This run uses the IHP SG13G2 PDK with a modified .lib file. The gates' delay, capacitance and power values were changed, so the results differ from those of the original IHP SG13G2. The other PDK files (.lef, .gds, wire RC) are unchanged.

==> src/rtl/exec_unit.sv <==
// Execute stage: single-cycle ALU ops plus an iterative 32-step shift-add multiplier,
// with a valid/ready input handshake and a registered register-file write-back port.
module exec_unit #(
  parameter int XLEN       = 32,
  parameter int REG_ADDR_W = 5
) (
  input  logic                  clock,
  input  logic                  reset,
  input  logic                  in_valid,
  output logic                  in_ready,
  input  logic [2:0]            op,
  input  logic [XLEN-1:0]       rs1_val,
  input  logic [XLEN-1:0]       rs2_val,
  input  logic [REG_ADDR_W-1:0] rd_in,
  output logic                  wb_we,
  output logic [REG_ADDR_W-1:0] wb_rd,
  output logic [XLEN-1:0]       wb_data,
  output logic                  busy
);

  localparam int CNT_W = $clog2(XLEN);

  localparam logic [1:0] ST_IDLE = 2'd0;
  localparam logic [1:0] ST_MUL  = 2'd1;
  localparam logic [1:0] ST_WB   = 2'd2;

  localparam logic [2:0] OP_ADD = 3'b000;
  localparam logic [2:0] OP_SUB = 3'b001;
  localparam logic [2:0] OP_AND = 3'b010;
  localparam logic [2:0] OP_OR  = 3'b011;
  localparam logic [2:0] OP_XOR = 3'b100;
  localparam logic [2:0] OP_SLL = 3'b101;
  localparam logic [2:0] OP_SRL = 3'b110;
  localparam logic [2:0] OP_MUL = 3'b111;

  localparam logic [XLEN-1:0]       XLEN_ZERO = {XLEN{1'b0}};
  localparam logic [XLEN-1:0]       XLEN_ONE  = {{(XLEN-1){1'b0}}, 1'b1};
  localparam logic [REG_ADDR_W-1:0] RD_ZERO   = {REG_ADDR_W{1'b0}};
  localparam logic [CNT_W-1:0]      CNT_ZERO  = {CNT_W{1'b0}};
  localparam logic [CNT_W-1:0]      CNT_ONE   = {{(CNT_W-1){1'b0}}, 1'b1};
  localparam logic [CNT_W-1:0]      CNT_LAST  = {CNT_W{1'b1}};

  logic [1:0]            state_r;
  logic [XLEN-1:0]       mcand_r;
  logic [XLEN-1:0]       mplier_r;
  logic [XLEN-1:0]       acc_r;
  logic [CNT_W-1:0]      count_r;
  logic [REG_ADDR_W-1:0] rd_r;
  logic                  wb_we_r;
  logic [XLEN-1:0]       acc_step_s;
  logic                  accept_s;

  // Single-cycle ALU; SUB is two's-complement add of the inverted operand.
  function automatic logic [XLEN-1:0] alu_f(input logic [2:0] f_op,
                                            input logic [XLEN-1:0] a,
                                            input logic [XLEN-1:0] b);
    case (f_op)
      OP_ADD:  alu_f = a + b;
      OP_SUB:  alu_f = a + ~b + XLEN_ONE;
      OP_AND:  alu_f = a & b;
      OP_OR:   alu_f = a | b;
      OP_XOR:  alu_f = a ^ b;
      OP_SLL:  alu_f = a << b[CNT_W-1:0];
      OP_SRL:  alu_f = a >> b[CNT_W-1:0];
      default: alu_f = XLEN_ZERO;
    endcase
  endfunction

  // Handshake status; reset forces the stage to look empty and not ready.
  always_comb begin
    in_ready = (state_r == ST_IDLE) && !reset;
    busy     = (state_r != ST_IDLE) && !reset;
    accept_s = in_valid && in_ready;
  end

  // One shift-add multiply step: conditionally add the shifted multiplicand.
  always_comb begin
    if (mplier_r[0]) begin
      acc_step_s = acc_r + mcand_r;
    end else begin
      acc_step_s = acc_r;
    end
  end

  // Write enable is additionally gated by reset so x0-style spurious writes never escape.
  always_comb begin
    wb_we = wb_we_r && !reset;
  end

  // Main state machine, operand latches and registered write-back port.
  always_ff @(posedge clock) begin
    if (reset) begin
      state_r  <= ST_IDLE;
      mcand_r  <= XLEN_ZERO;
      mplier_r <= XLEN_ZERO;
      acc_r    <= XLEN_ZERO;
      count_r  <= CNT_ZERO;
      rd_r     <= RD_ZERO;
      wb_we_r  <= 1'b0;
      wb_rd    <= RD_ZERO;
      wb_data  <= XLEN_ZERO;
    end else begin
      case (state_r)
        ST_IDLE: begin
          wb_we_r <= 1'b0;
          if (accept_s) begin
            rd_r <= rd_in;
            if (op == OP_MUL) begin
              mcand_r  <= rs1_val;
              mplier_r <= rs2_val;
              acc_r    <= XLEN_ZERO;
              count_r  <= CNT_ZERO;
              state_r  <= ST_MUL;
            end else begin
              wb_rd   <= rd_in;
              wb_data <= alu_f(op, rs1_val, rs2_val);
              wb_we_r <= (rd_in != RD_ZERO);
              state_r <= ST_WB;
            end
          end
        end
        ST_MUL: begin
          acc_r    <= acc_step_s;
          mcand_r  <= mcand_r << 1;
          mplier_r <= mplier_r >> 1;
          count_r  <= count_r + CNT_ONE;
          // Last step: the final partial product goes straight to the write port.
          if (count_r == CNT_LAST) begin
            wb_rd   <= rd_r;
            wb_data <= acc_step_s;
            wb_we_r <= (rd_r != RD_ZERO);
            state_r <= ST_WB;
          end
        end
        ST_WB: begin
          wb_we_r <= 1'b0;
          state_r <= ST_IDLE;
        end
        default: begin
          wb_we_r <= 1'b0;
          state_r <= ST_IDLE;
        end
      endcase
    end
  end

endmodule

==> config.mk <==
export PLATFORM = ihp-sg13g2
export DESIGN_NAME = exec_unit
export DESIGN_NICKNAME = d
export VERILOG_FILES = /design/src/rtl/exec_unit.sv
export SDC_FILE = /design/constraint.sdc
export NUM_CORES = 1
export LEC_CHECK = 0
export BUFFER_PORTS_ARGS = -buffer_cell sg13g2_buf_4
export CORE_MARGIN = 22
export CORE_UTILIZATION = 43
export CTS_BUF_LIST = sg13g2_buf_4
export CTS_CLUSTER_SIZE = 7
export DETAILED_ROUTE_END_ITERATION = 6
export LIB_FILES = /design/modified/sg13g2_stdcell_typ_1p20V_25C.lib
export SYNTH_ARGS = -nofsm -noshare
export SYNTH_HDL_FRONTEND = slang
export SYNTH_SLANG_ARGS = --single-unit
==> constraint.sdc <==
create_clock -name clock -period 4 [get_ports clock]
set_input_delay 0.8 -clock clock [delete_from_list [all_inputs] [get_ports clock]]
set_output_delay 0.8 -clock clock [all_outputs]
set_load 0.01 [all_outputs]
==> ihp-sg13g2_excerpts/config.mk <==
# From ihp-sg13g2/config.mk (excerpt)
# A value set with ?= is a default, which the design's own settings replace.
export DONT_USE_CELLS += \
sg13g2_lgcp_1 \
sg13g2_sighold \
sg13g2_slgcp_1 \
sg13g2_dfrbp_2
export IO_PLACER_V ?= Metal2
export IO_PLACER_H ?= Metal3
export MIN_ROUTING_LAYER    ?= Metal2
export MAX_ROUTING_LAYER    ?= Metal5
==> ihp-sg13g2_excerpts/tech.lef <==
# From ihp-sg13g2/lef/sg13g2_tech.lef (excerpt)
LAYER Metal1
  TYPE ROUTING ;
  DIRECTION HORIZONTAL ;
  PITCH 0.42 ;
  WIDTH 0.16 ;
END Metal1
LAYER Metal2
  TYPE ROUTING ;
  DIRECTION VERTICAL ;
  PITCH 0.48 ;
  WIDTH 0.20 ;
END Metal2
LAYER Metal3
  TYPE ROUTING ;
  DIRECTION HORIZONTAL ;
  PITCH 0.42 ;
  WIDTH 0.20 ;
END Metal3
LAYER Metal4
  TYPE ROUTING ;
  DIRECTION VERTICAL ;
  PITCH 0.48 ;
  WIDTH 0.20 ;
END Metal4
LAYER Metal5
  TYPE ROUTING ;
  DIRECTION HORIZONTAL ;
  PITCH 0.42 ;
  WIDTH 0.20 ;
END Metal5
# From ihp-sg13g2/lef/sg13g2_stdcell.lef (excerpt)
SITE CoreSite
  CLASS CORE ;
  SIZE 0.48 BY 3.78 ;
END CoreSite
==> ihp-sg13g2_excerpts/setRC.tcl <==
# From ihp-sg13g2/setRC.tcl (excerpt)
# kohm/um and pF/um, for estimates until the routed wires are extracted.
set_layer_rc -layer Metal2 -resistance 2.53519E-03 -capacitance 1.69121E-04
set_layer_rc -layer Metal3 -resistance 1.54329E-03 -capacitance 1.82832E-04
set_layer_rc -layer Metal4 -resistance 6.31424E-04 -capacitance 1.66454E-04
set_layer_rc -layer Metal5 -resistance 6.84051E-04 -capacitance 8.57431E-05
set_wire_rc -signal -resistance 2.07259E-03 -capacitance 1.73072E-04
set_wire_rc -clock -resistance 2.48603E-03 -capacitance 1.44812E-04
==> ihp-sg13g2_excerpts/modified/cells.lib <==
/* modified .lib (not the original values) */
/* An excerpt, not the whole library; the values are the modified ones that the flow read. It holds,
   for a selection of cell families, the type with the most instances after synthesis of run 1. Some
   cells of the worst setup path after layout of run 1 are included. Some of that path's arcs have
   their delay table, with only the index points near the path's slews and loads. Of an arc's
   conditions, only those that set its delay on the path are kept. Further tables are examples, with
   their first few index points only. Other cells, attributes and tables are omitted. */
/* /design/modified/sg13g2_stdcell_typ_1p20V_25C.lib (modified) */
library (sg13g2_stdcell_typ_1p20V_25C) {
  delay_model : table_lookup;
  capacitive_load_unit (1,pf);
  leakage_power_unit : "1pW";
  time_unit : "1ns";
  voltage_unit : "1V";
  nom_voltage : 1.2;
  power_lut_template (POWER_7x7ds1) {
    variable_1 : input_transition_time;
    variable_2 : total_output_net_capacitance;
  }
  lu_table_template (TIMING_DELAY_7x7ds1) {
    variable_1 : input_net_transition;
    variable_2 : total_output_net_capacitance;
  }
  power_lut_template (passive_POWER_7x1ds1) {
    variable_1 : input_transition_time;
  }
  cell (sg13g2_a21oi_1) {
    area : 9.072;
    cell_leakage_power : 88.1473;
    pin (Y) {
      direction : "output";
      function : "!((A1*A2)+B1)";
      internal_power () {
        related_pin : "B1";
        rise_power (POWER_7x7ds1) {
          index_1 ("0.0186, 0.0966");
          index_2 ("0.001, 0.0234");
          values ( \
            "0.00224888, 0.00269757", \
            "0.00218927, 0.00244801" \
          );
        }
      }
    }
    pin (A1) {
      direction : "input";
      capacitance : 0.0036167;
      rise_capacitance : 0.0035831;
      fall_capacitance : 0.0036503;
    }
    pin (A2) {
      direction : "input";
      capacitance : 0.00365939;
      rise_capacitance : 0.00371498;
      fall_capacitance : 0.00360379;
    }
    pin (B1) {
      direction : "input";
      capacitance : 0.00345395;
      rise_capacitance : 0.00353856;
      fall_capacitance : 0.00336935;
    }
  }
  cell (sg13g2_a221oi_1) {
    area : 14.5152;
    pin (Y) {
      direction : "output";
      function : "!((A1*A2)+(B1*B2)+C1)";
      timing () {
        related_pin : "B1";
        timing_sense : negative_unate;
        timing_type : combinational;
        when : "(A1 * !A2 * B2 * !C1)";
        cell_rise (TIMING_DELAY_7x7ds1) {
          index_1 ("0.0966, 0.174");
          index_2 ("0.001, 0.0234, 0.039, 0.0648, 0.108");
          values ( \
            "0.100126, 0.267279, 0.380564, 0.56734, 0.879204", \
            "0.116101, 0.288572, 0.402141, 0.589205, 0.901508" \
          );
        }
      }
    }
    pin (A1) {
      direction : "input";
      capacitance : 0.00355986;
      rise_capacitance : 0.0035295;
      fall_capacitance : 0.00359022;
    }
    pin (A2) {
      direction : "input";
      capacitance : 0.00360296;
      rise_capacitance : 0.00366091;
      fall_capacitance : 0.00354503;
    }
    pin (B1) {
      direction : "input";
      capacitance : 0.00350944;
      rise_capacitance : 0.00349945;
      fall_capacitance : 0.00351942;
    }
    pin (B2) {
      direction : "input";
      capacitance : 0.00362471;
      rise_capacitance : 0.0037023;
      fall_capacitance : 0.00354713;
    }
    pin (C1) {
      direction : "input";
      capacitance : 0.00342708;
      rise_capacitance : 0.00352004;
      fall_capacitance : 0.00333412;
    }
  }
  cell (sg13g2_and2_1) {
    area : 9.072;
    cell_leakage_power : 148.619;
    pin (X) {
      direction : "output";
      function : "(A*B)";
      timing () {
        related_pin : "A";
        timing_sense : positive_unate;
        timing_type : combinational;
        cell_rise (TIMING_DELAY_7x7ds1) {
          index_1 ("0.0186, 0.0966");
          index_2 ("0.001, 0.0234");
          values ( \
            "0.0397785, 0.0810492", \
            "0.0590923, 0.100947" \
          );
        }
      }
    }
    pin (A) {
      direction : "input";
      capacitance : 0.00251713;
      rise_capacitance : 0.00251893;
      fall_capacitance : 0.00251533;
    }
    pin (B) {
      direction : "input";
      capacitance : 0.00251076;
      rise_capacitance : 0.0025636;
      fall_capacitance : 0.00245791;
    }
  }
  cell (sg13g2_buf_1) {
    area : 7.2576;
    cell_leakage_power : 99.2853;
    pin (X) {
      direction : "output";
      function : "A";
      timing () {
        related_pin : "A";
        timing_sense : positive_unate;
        timing_type : combinational;
        cell_fall (TIMING_DELAY_7x7ds1) {
          index_1 ("0.0186, 0.0966");
          index_2 ("0.0234, 0.039, 0.0648");
          values ( \
            "0.105733, 0.139919, 0.196165", \
            "0.139293, 0.173543, 0.229834" \
          );
        }
      }
    }
    pin (A) {
      direction : "input";
      capacitance : 0.0026708;
      rise_capacitance : 0.00270542;
      fall_capacitance : 0.00263618;
    }
  }
  cell (sg13g2_dfrbpq_1) {
    area : 48.9888;
    cell_leakage_power : 423.728;
    pin (Q) {
      direction : "output";
      function : "IQ";
      timing () {
        related_pin : "CLK";
        timing_sense : non_unate;
        timing_type : rising_edge;
        cell_rise (TIMING_DELAY_7x7ds1) {
          index_1 ("0.0186, 0.0966");
          index_2 ("0.001, 0.0234, 0.039");
          values ( \
            "0.0984766, 0.13958, 0.166869", \
            "0.122146, 0.163612, 0.190974" \
          );
        }
      }
    }
    pin (CLK) {
      direction : "input";
      capacitance : 0.00360058;
      rise_capacitance : 0.00386016;
      fall_capacitance : 0.00329775;
      internal_power () {
        rise_power (passive_POWER_7x1ds1) {
          index_1 ("0.0186, 0.0966, 0.174");
          values ( \
            "0.0177853, 0.0171634, 0.0172059" \
          );
        }
      }
    }
    pin (D) {
      direction : "input";
      capacitance : 0.00184551;
      rise_capacitance : 0.00183239;
      fall_capacitance : 0.00185864;
    }
    pin (RESET_B) {
      direction : "input";
      capacitance : 0.00661266;
      rise_capacitance : 0.00662557;
      fall_capacitance : 0.00660189;
    }
    ff (IQ,IQN) {
      clear : "RESET_B'";
      clocked_on : "CLK";
      next_state : "D";
    }
  }
  cell (sg13g2_inv_1) {
    area : 5.4432;
    cell_leakage_power : 58.593;
    pin (Y) {
      direction : "output";
      function : "!(A)";
      timing () {
        related_pin : "A";
        timing_sense : negative_unate;
        timing_type : combinational;
        cell_rise (TIMING_DELAY_7x7ds1) {
          index_1 ("0.0186, 0.0966, 0.174");
          index_2 ("0.001, 0.0234");
          values ( \
            "0.0129558, 0.053485", \
            "0.025095, 0.0802488", \
            "0.0311594, 0.101449" \
          );
        }
      }
    }
    pin (A) {
      direction : "input";
      capacitance : 0.00275275;
      rise_capacitance : 0.00280243;
      fall_capacitance : 0.00270308;
    }
  }
  cell (sg13g2_mux2_1) {
    area : 18.144;
    cell_leakage_power : 147.803;
    pin (X) {
      direction : "output";
      function : "(!S*A0)+(S*A1)";
      timing () {
        related_pin : "S";
        timing_sense : negative_unate;
        timing_type : combinational;
        when : "(A0 * !A1)";
        cell_rise (TIMING_DELAY_7x7ds1) {
          index_1 ("0.0186, 0.0966");
          index_2 ("0.001, 0.0234, 0.039");
          values ( \
            "0.114406, 0.182956, 0.226202", \
            "0.147374, 0.216027, 0.259287" \
          );
        }
      }
    }
    pin (A0) {
      direction : "input";
      capacitance : 0.00342008;
      rise_capacitance : 0.0034723;
      fall_capacitance : 0.00336784;
    }
    pin (A1) {
      direction : "input";
      capacitance : 0.00354807;
      rise_capacitance : 0.00360009;
      fall_capacitance : 0.00349605;
    }
    pin (S) {
      direction : "input";
      capacitance : 0.00621188;
      rise_capacitance : 0.00626881;
      fall_capacitance : 0.00615496;
    }
  }
  cell (sg13g2_nand2_1) {
    area : 7.2576;
    cell_leakage_power : 91.8075;
    pin (Y) {
      direction : "output";
      function : "!(A*B)";
      internal_power () {
        related_pin : "B";
        rise_power (POWER_7x7ds1) {
          index_1 ("0.0186, 0.0966");
          index_2 ("0.001, 0.0234, 0.039");
          values ( \
            "0.00186061, 0.00200133, 0.00197779", \
            "0.0017151, 0.00187149, 0.00187645" \
          );
        }
      }
    }
    pin (A) {
      direction : "input";
      capacitance : 0.00357855;
      rise_capacitance : 0.00363027;
      fall_capacitance : 0.00352683;
    }
    pin (B) {
      direction : "input";
      capacitance : 0.00369287;
      rise_capacitance : 0.00383908;
      fall_capacitance : 0.00354665;
    }
  }
  cell (sg13g2_nand4_1) {
    area : 10.8864;
    pin (Y) {
      direction : "output";
      function : "!(A*B*C*D)";
      timing () {
        related_pin : "B";
        timing_sense : negative_unate;
        timing_type : combinational;
        cell_fall (TIMING_DELAY_7x7ds1) {
          index_1 ("0.0186, 0.0966");
          index_2 ("0.001, 0.0234, 0.039");
          values ( \
            "0.039885, 0.139551, 0.208058", \
            "0.0543785, 0.157486, 0.226329" \
          );
        }
      }
    }
    pin (A) {
      direction : "input";
      capacitance : 0.00356008;
      rise_capacitance : 0.00359906;
      fall_capacitance : 0.00352108;
    }
    pin (B) {
      direction : "input";
      capacitance : 0.00373282;
      rise_capacitance : 0.00385266;
      fall_capacitance : 0.00361298;
    }
    pin (C) {
      direction : "input";
      capacitance : 0.00375605;
      rise_capacitance : 0.00389164;
      fall_capacitance : 0.00362045;
    }
    pin (D) {
      direction : "input";
      capacitance : 0.00371918;
      rise_capacitance : 0.00387037;
      fall_capacitance : 0.003568;
    }
  }
  cell (sg13g2_nor2_1) {
    area : 7.2576;
    cell_leakage_power : 48.9249;
    pin (Y) {
      direction : "output";
      function : "!(A+B)";
    }
    pin (A) {
      direction : "input";
      capacitance : 0.00419614;
      rise_capacitance : 0.00415681;
      fall_capacitance : 0.00423547;
    }
    pin (B) {
      direction : "input";
      capacitance : 0.0040283;
      rise_capacitance : 0.00413002;
      fall_capacitance : 0.00392657;
    }
  }
  cell (sg13g2_nor2b_2) {
    area : 12.7008;
    pin (Y) {
      direction : "output";
      function : "!(A+!B_N)";
      timing () {
        related_pin : "A";
        timing_sense : negative_unate;
        timing_type : combinational;
        cell_rise (TIMING_DELAY_7x7ds1) {
          index_1 ("0.0966, 0.174");
          index_2 ("0.001, 0.0468");
          values ( \
            "0.0354007, 0.139548", \
            "0.0425752, 0.162717" \
          );
        }
      }
    }
    pin (A) {
      direction : "input";
      capacitance : 0.00782688;
      rise_capacitance : 0.00804261;
      fall_capacitance : 0.00761116;
    }
    pin (B_N) {
      direction : "input";
      capacitance : 0.00369905;
      rise_capacitance : 0.00376053;
      fall_capacitance : 0.00363757;
    }
  }
  cell (sg13g2_o21ai_1) {
    area : 9.072;
    cell_leakage_power : 117.775;
    pin (Y) {
      direction : "output";
      function : "!((A1+A2)*B1)";
      timing () {
        related_pin : "A2";
        timing_sense : negative_unate;
        timing_type : combinational;
        cell_rise (TIMING_DELAY_7x7ds1) {
          index_1 ("0.0966, 0.174");
          index_2 ("0.001, 0.0234");
          values ( \
            "0.0843815, 0.241912", \
            "0.1042, 0.275323" \
          );
        }
      }
    }
    pin (A1) {
      direction : "input";
      capacitance : 0.00414701;
      rise_capacitance : 0.00426094;
      fall_capacitance : 0.00403307;
    }
    pin (A2) {
      direction : "input";
      capacitance : 0.00410894;
      rise_capacitance : 0.00433887;
      fall_capacitance : 0.003879;
    }
    pin (B1) {
      direction : "input";
      capacitance : 0.00394784;
      rise_capacitance : 0.00405853;
      fall_capacitance : 0.00383716;
    }
  }
  cell (sg13g2_or2_1) {
    area : 9.072;
    cell_leakage_power : 111.448;
    pin (X) {
      direction : "output";
      function : "(A+B)";
    }
    pin (A) {
      direction : "input";
      capacitance : 0.00291312;
      rise_capacitance : 0.00290197;
      fall_capacitance : 0.00292426;
    }
    pin (B) {
      direction : "input";
      capacitance : 0.0027106;
      rise_capacitance : 0.00277177;
      fall_capacitance : 0.00264942;
    }
  }
  cell (sg13g2_or3_2) {
    area : 14.5152;
    pin (X) {
      direction : "output";
      function : "(A+B+C)";
      timing () {
        related_pin : "A";
        timing_sense : positive_unate;
        timing_type : combinational;
        cell_rise (TIMING_DELAY_7x7ds1) {
          index_1 ("0.6408, 1.263");
          index_2 ("0.001, 0.0468");
          values ( \
            "0.203009, 0.271811", \
            "0.274129, 0.355467" \
          );
        }
      }
    }
    pin (A) {
      direction : "input";
      capacitance : 0.00305111;
      rise_capacitance : 0.0030609;
      fall_capacitance : 0.00304132;
    }
    pin (B) {
      direction : "input";
      capacitance : 0.00297542;
      rise_capacitance : 0.00301647;
      fall_capacitance : 0.00293436;
    }
    pin (C) {
      direction : "input";
      capacitance : 0.00282812;
      rise_capacitance : 0.0029441;
      fall_capacitance : 0.00271214;
    }
  }
  cell (sg13g2_tiehi) {
    area : 7.2576;
    cell_leakage_power : 30.1944;
    pin (L_HI) {
      direction : "output";
      function : "1";
    }
  }
  cell (sg13g2_xnor2_1) {
    area : 14.5152;
    cell_leakage_power : 173.343;
    pin (Y) {
      direction : "output";
      function : "!(A^B)";
      timing () {
        related_pin : "A";
        timing_sense : non_unate;
        timing_type : combinational;
        cell_rise (TIMING_DELAY_7x7ds1) {
          index_1 ("0.0186, 0.0966");
          index_2 ("0.001, 0.0234, 0.039");
          values ( \
            "0.056028, 0.192007, 0.284637", \
            "0.0843959, 0.22514, 0.318145" \
          );
        }
      }
    }
    pin (A) {
      direction : "input";
      capacitance : 0.00680237;
      rise_capacitance : 0.00684253;
      fall_capacitance : 0.00676221;
    }
    pin (B) {
      direction : "input";
      capacitance : 0.00615686;
      rise_capacitance : 0.00618263;
      fall_capacitance : 0.00613108;
    }
  }
}
# results with the modified .lib
## After elaboration in Yosys (flattened, before gate mapping)

Index checks and enable logic that the tools add are counted.

| word-level totals | value |
|---|---|
| register bits | 146 |
| bits in latches | 0 |
| bits in writable memories | 0 |
| ROM bits | 0 |
| bits of input ports | 75 |
| output and inout port bits | 40 |
| memories kept | 0 |

| cells by class | value |
|---|---|
| $add $sub $neg | 5 |
| $mul | 0 |
| div/mod/pow operators | 0 |
| order comparisons | 0 |
| equality and inequality tests | 13 |
| shifts and indexed selects | 2 |
| mux-type cells | 30 |
| bitwise operators | 4 |
| reduce and logical (&&, ||, !) cells | 15 |

Operators with widths:

| operator | number |
|---|---|
| 2-to-1 mux 32 bit | 10 |
| case mux 32 bit (2 select lines) | 4 |
| case mux 32 bit (7 select lines) | 1 |
| adder 32 bit | 3 |
| adder 32 x 1 -> 32 bit, second input constant | 1 |
| AND 32 bit | 1 |
| inverter 32 bit | 1 |
| OR 32 bit | 1 |
| left shift 32 x 5 -> 32 bit | 1 |
| >> shifter 32 x 5 -> 32 bit | 1 |
| XOR 32 bit | 1 |
| 2-to-1 mux 5 bit | 5 |
| case mux 5 bit (2 select lines) | 2 |
| equality test 3 bit, second input constant | 4 |
| nonzero test 5 bit | 2 |
| equality test 3 x 2 -> 1 bit, second input constant | 2 |
| 2-to-1 mux 2 bit | 3 |
| inequality test 2 bit, second input constant | 3 |
| adder 5 x 1 -> 5 bit, second input constant | 1 |
| equality test 5 bit, second input constant | 1 |
| logical AND 1 bit | 4 |
| case mux 2 bit (2 select lines) | 1 |
| AND reduction 2 bit | 2 |
| AND reduction 4 bit | 1 |
| 10 further kinds | 13 |

## Longest topological paths before layout

Gate-level depths: netlist of run 1.

| depth | value |
|---|---|
| word-level depth | 7 |
| mapped depth | 18 |

## Worst setup path before layout of run 1

No wires, ideal clock.

| timing | value |
|---|---|
| path kind | in2reg |
| start point | in rs2_val[0] |
| end point | reg wb_data[30] |
| arrival | 2.357 ns |
| data required time | 3.915 ns |
| path slack | 1.558 ns |
| cell stages on the path | 18 |
| path through | buf_8 > buf_8 > nand2b_1 > buf_4 > a221oi_1 > or3_1 > a22oi_1 > buf_4 > a221oi_1 > buf_4 > or3_2 > nand4_1 > buf_4 > o21ai_1 > a21oi_2 > mux2_1 > nand3_1 > a221oi_1 |

| between the ends | value |
|---|---|
| word-level cells in the longest chain between the ends | 7 |
| elaborated cells between the ends (all ways) | 10 |

RTL lines:

| element | RTL line | text |
|---|---|---|
| start: declaration | 13 | `input logic [XLEN-1:0] rs2_val,` |
| inverter 32 bit | 59 | `OP_SUB: alu_f = a + ~b + XLEN_ONE;` |
| adder 32 bit | 59 |  |
| adder 32 x 1 -> 32 bit | 59 |  |
| case mux 32 bit (7 select lines) * | 57 | `case (f_op)` |
| 2-to-1 mux 32 bit * | 108 | `if (op == OP_MUL) begin` |
| 2-to-1 mux 32 bit * | 106 | `if (accept_s) begin` |
| case mux 32 bit (2 select lines) * | 103 | `case (state_r)` |
| end signal: assignment | 116 | `wb_data <= alu_f(op, rs1_val, rs2_val);` |
| end signal: assignment | 130 | `wb_data <= acc_step_s;` |
| end: declaration | 17 | `output logic [XLEN-1:0] wb_data,` |

Mark *: on every way between the ends. The rest lies on a longest branch, timed or not. The select of a mux whose other input is x is not followed.
A chain may end at the register's enable or synchronous reset.

## Worst setup path after layout of run 1

| timing | value |
|---|---|
| start point | in rs1_val[0] |
| end point | reg wb_data[30] |

| between the ends | value |
|---|---|
| word-level cells in the longest chain between the ends | 6 |
| elaborated cells between the ends (all ways) | 9 |

RTL lines:

| element | RTL line | text |
|---|---|---|
| start: declaration | 12 | `input logic [XLEN-1:0] rs1_val,` |
| adder 32 bit | 59 |  |
| adder 32 x 1 -> 32 bit | 59 |  |
| case mux 32 bit (7 select lines) * | 57 |  |
| 2-to-1 mux 32 bit * | 108 |  |
| 2-to-1 mux 32 bit * | 106 |  |
| case mux 32 bit (2 select lines) * | 103 |  |

Marks and branches as above.

## Use of the excerpt's cells after synthesis of run 1

Instances and area:

| library cell | number | area (µm²) |
|---|---|---|
| nand2_1 | 341 | 2474.8 |
| a21oi_1 | 326 | 2957.5 |
| nor2_1 | 277 | 2010.4 |
| o21ai_1 | 251 | 2277.1 |
| buf_1 | 239 | 1734.6 |
| dfrbpq_1 | 146 | 7152.4 |
| mux2_1 | 107 | 1941.4 |
| inv_1 | 96 | 522.5 |
| xnor2_1 | 77 | 1117.7 |
| a221oi_1 | 68 | 987.0 |
| and2_1 | 56 | 508.0 |
| nand4_1 | 36 | 391.9 |
| or2_1 | 33 | 299.4 |
| or3_2 | 1 | 14.5 |
| nor2b_2 | 1 | 12.7 |
| tiehi | 1 | 7.3 |
| other types (24) | 606 | 7350.8 |
| all cells | 2662 | 31759.9 |

## Worst setup path after layout of run 1, arc by arc

Extracted parasitics: loads include the wires, and delays are computed at the effective capacitance, not at the whole load.

| start of the path | value |
|---|---|
| path kind | in2reg |
| input arrival | 0.8000 ns |

Arcs:

| library cell | arc | edges | wire delay to the input (ns) | input transition (ns) | fanout | output load (pF) | arc delay (ns) | output arrival (ns) |
|---|---|---|---|---|---|---|---|---|
| buf_4 | A -> X | fall -> fall | 0.0001 | 0.0002 | 5 | 0.0294 | 0.0714 | 0.8715 |
| buf_1 | A -> X | fall -> fall | 0.0009 | 0.0348 | 6 | 0.0335 | 0.1346 | 1.0070 |
| nor2b_2 | A -> Y | fall -> rise | 0.0001 | 0.1068 | 3 | 0.0194 | 0.0789 | 1.0860 |
| o21ai_1 | A2 -> Y | rise -> fall | 0.0002 | 0.0728 | 3 | 0.0192 | 0.1330 | 1.2192 |
| a221oi_1 | B1 -> Y | fall -> rise | 0.0003 | 0.1218 | 2 | 0.0107 | 0.1787 | 1.3982 |
| a22oi_1 | A2 -> Y | rise -> fall | 0.0001 | 0.1609 | 5 | 0.0319 | 0.1996 | 1.5979 |
| a221oi_1 | B1 -> Y | fall -> rise | 0.0011 | 0.1705 | 7 | 0.0600 | 0.5518 | 2.1508 |
| or3_2 | A -> X | rise -> rise | 0.0025 | 0.6469 | 3 | 0.0160 | 0.2262 | 2.3795 |
| nand4_1 | B -> Y | rise -> fall | 0.0001 | 0.0491 | 4 | 0.0193 | 0.1278 | 2.5074 |
| o21ai_1 | A2 -> Y | fall -> rise | 0.0003 | 0.1332 | 3 | 0.0188 | 0.2239 | 2.7316 |
| a21oi_2 | A1 -> Y | rise -> fall | 0.0002 | 0.2117 | 1 | 0.0084 | 0.0895 | 2.8212 |
| mux2_1 | S -> X | fall -> rise | 0.0001 | 0.0606 | 1 | 0.0046 | 0.1431 | 2.9644 |
| nand3_1 | C -> Y | rise -> fall | 0.0000 | 0.0371 | 1 | 0.0055 | 0.0509 | 3.0153 |
| a221oi_1 | A1 -> Y | fall -> rise | 0.0000 | 0.0535 | 1 | 0.0030 | 0.1124 | 3.1278 |

| at the end point | value |
|---|---|
| arrival | 3.1278 ns |
| data required time | 4.3194 ns |
| path slack | 1.1916 ns |

# results with the modified .lib
==> flow_metrics.tcl, run 1 <==
set metrics [dict create \
    cts_hold_buf 0 \
    setup.worst_path.class "primary input to flop" \
    p_leak_nw 1450 \
    finalCriticalPeriod_ns 2.81 \
    hold_class "flop to flop" \
    clk_latency_ns 0.41 \
    dr.pass1.iters 5 \
    htreeDepth 5 \
    synth-compound-area-share_pct 24.0 \
    power.density_nw_per_um2 163 \
    cts_tree "built" \
    ys_types 40 \
    numCtsBuffers 49 \
    arrival_ns 3.13 \
    fin_crit_sh_pct 70.2 \
    rows 71 \
    cap_viol_max_count 0 \
    synth.avg_cell_area_sq_um 11.9 \
    crit_path_frequent_cell "a221oi_1" \
    status "finished, violations left" \
    io_pins 115 \
    first_global_vias 19000 \
    cpLargestDelayFamily "compound AO/OA/AOI/OAI gates" \
    layout_setup_ws_ns 1.19 \
    drive_gt1_share_pct 6.85 \
    wire_per_inst_microns 31.9 \
    violations "fanout limit" \
    max_slew_margin_pct 74.2 \
    nWellTaps 0 \
    die_y_microns 316 \
    cp.required_ns 4.32 \
    final_common_cell "nand2_1" \
    critPathMaxFanout 7 \
    syn-cell-area_sq_um 31800 \
    synth_xor_area_share_pct 5.94 \
    whs_ns 0.200 \
    area_growth_syn_to_layout_pct 8.40 \
    yosysTopAreaCellShare_pct 22.5 \
    synth.top_cells.by_area "dfrbpq_1 23%, a21oi_1 9.3%, nand2_1 7.8%, o21ai_1 7.2%, nor2_1 6.3%" \
    num_antenna_cells 0 \
    die-area_sq_um 99700 \
    grt_max_degree 17 \
    crit_chain "buf_4, buf_1, nor2b_2, o21ai_1, a221oi_1, a22oi_1, a221oi_1, or3_2, nand4_1, o21ai_1, a21oi_2, mux2_1, nand3_1, a221oi_1" \
    grt_pass1_wl_microns 138000 \
    start_util_pct 43.6 \
    clockBufferDepth 3 \
    finalNetCount 2970 \
    ys_seq_area_share_pct 22.5 \
    cpMaxStageDelayCell "a221oi_1" \
    cts_setup_buffers 0 \
    dp_slack_ns 0.813 \
    yosysTopAreaCell "dfrbpq_1" \
    synth_mux_area_share_pct 8.87 \
    die_x_microns 316 \
    crit_path_max_incr_delay_ns 0.55 \
    hpwl_microns 76700 \
    synth_flop_cell "dfrbpq_1" \
    vias 20000 \
    cts_resized 0 \
    synth_comb_area_leader "simple AND/OR/NAND/NOR gates" \
    grt_remaining_overflow 0 \
    path_buf_inv 2 \
    endpoint_kind "flop" \
    vdd_drop_max_uv 7650 \
    slew_viol_final 0 \
    rsz0062_at_grt "false" \
    maxUsedRoutingLayer "Metal5" \
    wl_metal4_microns 7720 \
    routed-wl-metal3_microns 41500 \
    setup_tns_ns 0 \
    p_total_mw 5.60 \
    syn_inst 2662 \
    grt_usage_pct 11.9 \
    portBuffers 114 \
    routed_wirelength_microns 92600 \
    synth-simple-area-share_pct 28.1 \
    setup.worst_path.start_class "primary input" \
    coreArea_sq_um 72900 \
    clk_pin_slew_worst_paths_ns 0.04 \
    ys_ff_latch 146 \
    clock-sinks 146 \
    drt_iter0_markers 1861 \
    clock_skew_ns 0.0134 \
    root_buffer "buf_4" \
    drcViolationCount 0 \
    fanout_violations 1 \
    viasPerCell 6.88 \
    finalHoldViolCount 0 \
    clock.fmax_mhz 356 \
    antenna_found_initial 0 \
    yosys_warnings 1 \
    tightest_slew_ns 0.647 \
    gp_congestion 0.591 \
    final-setup-viol-count 0 \
    layout_common_cells "341 x nand2_1, 326 x a21oi_1, 277 x nor2_1" \
    wl_metal2_microns 43100 \
    drt.antenna.violating_nets 0 \
    filler_cell_count 4651 \
]
-- sequential cells by signal (all words and copies together) (netlist names) --
signal / count
acc_r: 32
mcand_r: 32
mplier_r: 32
wb_data: 32
count_r: 5
rd_r: 5
wb_rd: 5
state_r: 2
wb_we_r: 1
-- final cells by class --
cell class              count  area, sq um  share of cell area, %
clock buffers              63          914                   2.66
multi-input cells        2083        21200                   61.7
inverters                  98          537                   1.56
flip-flops and latches    146         7150                   20.8
tie cells                 146         1060                   3.08
repair buffers            371         3540                   10.3
-- final timing paths --
check / end / cells after the start / slack (ns) / startpoint
setup reg to reg: wb_data[30] / 12 / 1.83 / acc_r[18]
setup / recovery: wb_data[30] / 14 / 1.19 / rs1_val[0]
hold / removal: wb_data[13] / 2 / 0.20 / wb_data[13]
hold reg to reg: wb_data[13] / 2 / 0.20 / wb_data[13]
-- stage by stage --
step           cell area, sq um  utilization (%)  instances
6_report                  34400             47.2       2907
5_1_grt                   34400             47.2       2907
4_1_cts                   34400             47.2       2907
3_5_place_dp              33500             46.0       2844
3_3_place_gp              33500             46.0       2844
2_1_floorplan             32800                -       2807
-- cell families (layout without fill, tap and decap cells) --
logic type      Yosys count  after routing
simple gates           1058           1058
compound gates          765            765
buf+inv                 432            532
flops                   146            146
xor+xnor                130            130
mux                     130            130
other cells               1            146
-- power by group --
group / switching [mW] / total (mW) / internal, mW
logic: 0.706 / 1.19 / 0.479
registers: 0.0298 / 3.29 / 3.26
clock network: 0.491 / 1.13 / 0.638
total: 1.23 / 5.60 / 4.38
-- tightest hold or removal path: cells and delay by family (launching register included) --
family             cells  cell delay [ns]
and+or+nand+nor        1             0.02
DFF                    1             0.12
AOI/OAI and AO/OA      1             0.04
-- per-layer routing --
metal | global-route usage [%] | vias up
Metal1 | - | 9601
Metal2 | 28.7 | 9325
Metal3 | 19.0 | 1043
Metal4 | 0.906 | 36
Metal5 | 0.0380 | -
-- synthesized netlist by cell type, drive strengths merged (9+ instances only) --
library cell and number:
a21o 37, a21oi 331, a221oi 68, a22oi 78, and2 56, and3 22
and4 9, buf 334, dfrbpq 146, inv 98, mux2 107, mux4 23
nand2 341, nand2b 42, nand3 84, nand3b 15, nand4 36, nor2 279
nor2b 45, nor3 53, nor4 18, o21ai 251, or2 33, or3 18
xnor2 77, xor2 53
Note: power is estimated with default switching activity, not from simulation.
==> inputs of run 2 (changes only) <==
==> constraint.sdc (replaced) <==
create_clock -name clock -period 2.6 [get_ports clock]
set_input_delay 0.52 -clock clock [delete_from_list [all_inputs] [get_ports clock]]
set_output_delay 0.52 -clock clock [all_outputs]
set_load 0.01 [all_outputs]
# results with the modified .lib
==> flow_metrics.tcl, run 2 (synthesized netlist as in run 1, its figures left out) <==
set metrics [dict create \
    status "finished, violations left" \
    violations "fanout limit" \
    grt_remaining_overflow 0 \
    finalCriticalPeriod_ns 2.21 \
    crit_path_start "acc_r[18]" \
    fanout_violations 1 \
    io_pins 115 \
    regToRegSetupSlack_ns 0.39 \
    nWellTaps 0 \
    hpwl_microns 77800 \
    drt.antenna.violating_nets 0 \
    die_x_microns 316 \
    whs_ns 0.208 \
    drive_gt1_share_pct 7.21 \
    cts_resized 0 \
    first_global_vias 19200 \
    arrival_ns 2.54 \
    crit_path_max_incr_delay_ns 0.26 \
    coreArea_sq_um 72900 \
    htreeDepth 5 \
    root_buffer "buf_4" \
    clockBufferDepth 3 \
    vdd_drop_max_uv 15400 \
    wire_per_inst_microns 32.0 \
    antenna_found_initial 0 \
    drt_iter0_markers 1801 \
    cts_setup_buffers 0 \
    finalHoldViolCount 0 \
    viasPerCell 6.89 \
    final_common_cell "nand2_1" \
    critPathMaxFanout 8 \
    rsz0062_at_grt "false" \
    grt_pass1_wl_microns 139000 \
    die-area_sq_um 99700 \
    tightest_slew_ns 0.526 \
    p_leak_nw 1440 \
    clock-sinks 146 \
    setup_tns_ns 0 \
    max_slew_margin_pct 79.0 \
    fin_crit_sh_pct 85.0 \
    power.density_nw_per_um2 250 \
    final-setup-viol-count 0 \
    cp.required_ns 2.93 \
    layout_common_cells "341 x nand2_1, 326 x a21oi_1, 277 x nor2_1" \
    clk_latency_ns 0.42 \
    endpoint_kind "flop" \
    portBuffers 114 \
    grt_usage_pct 12.0 \
    clk_pin_slew_worst_paths_ns 0.04 \
    dr.pass1.iters 5 \
    num_antenna_cells 0 \
    rows 71 \
    area_growth_syn_to_layout_pct 9.26 \
    setup.worst_path.start_class "flop" \
    clock.fmax_mhz 452 \
    gp_congestion 0.625 \
    r2r-end "acc_r[31]" \
    cap_viol_max_count 0 \
    start_util_pct 43.6 \
    slew_viol_final 0 \
    drcViolationCount 0 \
    endpoint "acc_r[31]" \
    die_y_microns 316 \
    clock_skew_ns 0.0242 \
    setup.worst_path.class "flop to flop" \
    cts_hold_buf 0 \
    r2r_start "acc_r[18]" \
    grt_max_degree 17 \
    rr_worst_depth 12 \
    routed_wirelength_microns 94100 \
    hold_class "flop to flop" \
    cts_tree "built" \
    crit_chain "xor2_1, nand4_1, nor4_1, o21ai_1, and2_1, a22oi_1, a22oi_1, nor3_2, a221oi_1, nor2_1, mux2_1, mux2_1" \
    numCtsBuffers 49 \
    vias 20300 \
    finalNetCount 3002 \
    cpMaxStageDelayCell "nand4_1" \
]
==> run 2: changes by cell type in the layout (fill, tap and decap cells not counted) <==
cell and delta:
buf_1 +19, buf_2 +10, buf_4 +3
==> run 2: power by group <==
group | total, mW | internal, mW | switching [mW]
logic | 1.84 | 0.751 | 1.09
registers | 5.06 | 5.01 | 0.0513
clock network | 1.76 | 0.982 | 0.778
==> run 2: how the worst min path moves through the flow <==
stage           startpoint     endpoint  depth (start not counted)
3_5_place_dp       wb_we_r      wb_we_r                          2
3_3_place_gp       wb_we_r      wb_we_r                          2
5_1_grt        wb_data[20]  wb_data[20]                          2
6_report           wb_we_r      wb_we_r                          2
2_1_floorplan      wb_we_r      wb_we_r                          2
4_1_cts            wb_we_r      wb_we_r                          2
==> run 2: layer usage <==
metal	vias up	wire [microns]	GRT usage [%]	part of all wire, %
Metal1	9679	-	-	-
Metal2	9469	44100	29.3	47
Metal3	1071	41300	18.9	44
Metal4	32	8250	0.996	8.8
Metal5	-	456	0.142	0.48
==> run 2: per-stage QoR <==
| step | worst slack (ns) | total power [mW] | cell area, sq um | instances | utilization, % |
|---|---|---|---|---|---|
| 2_1_floorplan | 0.438 | 6.42 | 32800 | 2807 | - |
| 3_3_place_gp | 0.180 | 6.90 | 33800 | 2876 | 46.3 |
| 3_5_place_dp | 0.129 | 6.92 | 33800 | 2876 | 46.3 |
| 4_1_cts | 0.445 | 8.63 | 34700 | 2939 | 47.6 |
| 5_1_grt | 0.224 | 8.90 | 34700 | 2939 | 47.6 |
| 6_report | 0.390 | 8.66 | 34700 | 2939 | 47.6 |
==> run 2: worst max-delay path, delay by kind of cell (launching register included) <==
kind             cells  cell delay, ns
AND/OR/NAND/NOR      5            0.78
flip-flops           1            0.20
AO/OA/AOI/OAI        4            0.67
multiplexers         2            0.32
XOR/XNOR             1            0.17
==> run 2: cell type report <==
class | instances | area, sq um
fillers | 4628 | 38200
inverters | 98 | 537
clock buffers | 63 | 914
multi-input cells | 2083 | 21200
flip-flops and latches | 146 | 7150
tie cells | 146 | 1060
repair buffers | 403 | 3810
==> inputs of run 3 (changes only) <==
==> constraint.sdc (replaced) <==
create_clock -name clock -period 2.01 [get_ports clock]
set_input_delay 0.402 -clock clock [delete_from_list [all_inputs] [get_ports clock]]
set_output_delay 0.402 -clock clock [all_outputs]
set_load 0.01 [all_outputs]
# results with the modified .lib
==> flow_metrics.tcl, run 3 (synthesized netlist as in run 1, its figures left out) <==
set metrics [dict create \
    rsz0062_at_grt "true" \
    root_buffer "buf_4" \
    grt_pass1_wl_microns 142000 \
    max_slew_margin_pct 86.0 \
    slew_viol_final 0 \
    io_pins 115 \
    clk_pin_slew_worst_paths_ns 0.05 \
    r2r_start "mcand_r[4]" \
    rows 71 \
    first_global_vias 20100 \
    min_path_cells 2 \
    fin_util_pct 50.4 \
    stdcell_area_sq_um 36800 \
    layout_setup_ws_ns 0.0389 \
    die_x_microns 316 \
    clock_skew_ns 0.0189 \
    numCtsBuffers 49 \
    cp.required_ns 2.34 \
    gp_congestion 0.602 \
    die_y_microns 316 \
    clock-sinks 146 \
    placed_cells 3120 \
    seqCellArea_sq_um 7150 \
    switching_share_pct 22.0 \
    arrival_ns 2.30 \
    whs_ns 0.188 \
    cellInternalPower_mw 8.86 \
    finalNetCount 3256 \
    setup_tns_ns 0 \
    setup.worst_path.class "primary input to flop" \
    dp_slack_ns -0.410 \
    worstHoldStart "rd_in[3]" \
    num_antenna_cells 0 \
    violations "fanout limit" \
    regToRegSetupSlack_ns 0.08 \
    p_total_mw 11.4 \
    final-setup-viol-count 0 \
    multi_input_area_sq_um 21200 \
    cts_tree "built" \
    post_dp_cell_area_sq_um 35700 \
    power_switching_mw 2.50 \
    dr.pass1.iters 5 \
    cts_hold_buf 0 \
    filler_cell_count 4491 \
    setup.worst_path.start_class "primary input" \
    htreeDepth 5 \
    drive_gt1_share_pct 8.42 \
    routed_wirelength_microns 95200 \
    portBuffers 114 \
    final_cells 3193 \
    drt.antenna.violating_nets 0 \
    die-area_sq_um 99700 \
    drcViolationCount 0 \
    r2r-end "wb_data[17]" \
    hold_class "primary input to flop" \
    clockBufferDepth 3 \
    wire_per_inst_microns 29.8 \
    rr_worst_depth 16 \
    grt_usage_pct 12.3 \
    finalCriticalPeriod_ns 1.97 \
    viasPerCell 6.59 \
    status "finished, violations left" \
    cap_viol_max_count 0 \
    final_common_cell "buf_1" \
    drt_iter0_markers 1653 \
    power.density_nw_per_um2 309 \
    grt_max_degree 17 \
    endpoint_kind "flop" \
    grt_remaining_overflow 0 \
    critPathMaxFanout 5 \
    hold_path_end "rd_r[3]" \
    start_util_pct 43.6 \
    antenna_found_initial 0 \
    hpwl_microns 79400 \
    vdd_drop_max_uv 8980 \
    p_seq_share_pct 57.6 \
    fin_crit_sh_pct 98.1 \
    coreArea_sq_um 72900 \
    clkPwrFrac_pct 19.8 \
    fanout_violations 1 \
    p_leak_nw 1410 \
    vias 21100 \
    finalHoldViolCount 0 \
    clk_latency_ns 0.42 \
    tightest_slew_ns 0.351 \
    area_growth_syn_to_layout_pct 15.8 \
    nWellTaps 0 \
    layout_common_cells "469 x buf_1, 341 x nand2_1, 326 x a21oi_1" \
    clock.fmax_mhz 507 \
    combPwrFrac_pct 22.6 \
]
run 3: cell count changes in the layout (fill, tap and decap cells not counted):
cell,previous run,this run
buf_1,271,469
buf_4,182,187
dfrbpq_1,146,145
buf_8,0,7
buf_2,13,57
dfrbpq_2,0,1
run 3: metal layers:
layer	up-vias	part of all wire, %	wire [microns]	track usage [%]
Metal2	9739	47	45100	29.7
Metal5	-	0.53	501	0.0898
Metal1	10200	-	-	-
Metal3	1071	43	41200	19.3
Metal4	59	8.9	8440	1.19
run 3: how the worst max path moves through the flow:
stage	from	endpoint	slack, ns
detailed placement	rs2_val[0]	wb_data[10]	-0.41
global placement	rs1_val[1]	wb_data[31]	-0.34
global route	mcand_r[3]	wb_data[17]	-0.01
finish	rs2_val[0]	wb_data[30]	0.04
floorplan	rs2_val[0]	wb_data[30]	-0.03
CTS	rs2_val[0]	wb_data[10]	0.006
run 3: critical path, stage by stage:
cell      delay (ns)
buf_4           0.07
buf_1           0.13
nand2b_1        0.07
a221oi_1        0.13
or3_1           0.10
a22oi_1         0.10
a221oi_1        0.17
buf_4           0.16
buf_2           0.12
or4_2           0.10
nand4_1         0.10
o21ai_1         0.24
a21oi_2         0.09
mux2_1          0.14
nand3_1         0.05
a221oi_1        0.11
run 3: timing repair:
action	4_1_cts	5_1_grt
endpoints found under the setup margin	0	29
setup buffers	0	10
gates resized for setup	0	11
run 3: area by class of cell:
cell class / count / share of cell area (%)
sequential: 146 / 19.5
multi-input combinational: 2083 / 57.7
clock buffer: 63 / 2.49
timing repair buffer: 657 / 16.0
tie: 146 / 2.88
inverter: 98 / 1.46
run 3: power groups by stage:
stage / clock [mW] / sequential, mW / combinational, mW
3_5_place_dp: 0 / 6.63 / 2.50
5_1_grt: 2.40 / 6.55 / 2.75
4_1_cts: 2.26 / 6.55 / 2.51
3_3_place_gp: 0 / 6.63 / 2.48
2_1_floorplan: 0 / 6.60 / 1.70
6_report: 2.25 / 6.55 / 2.57
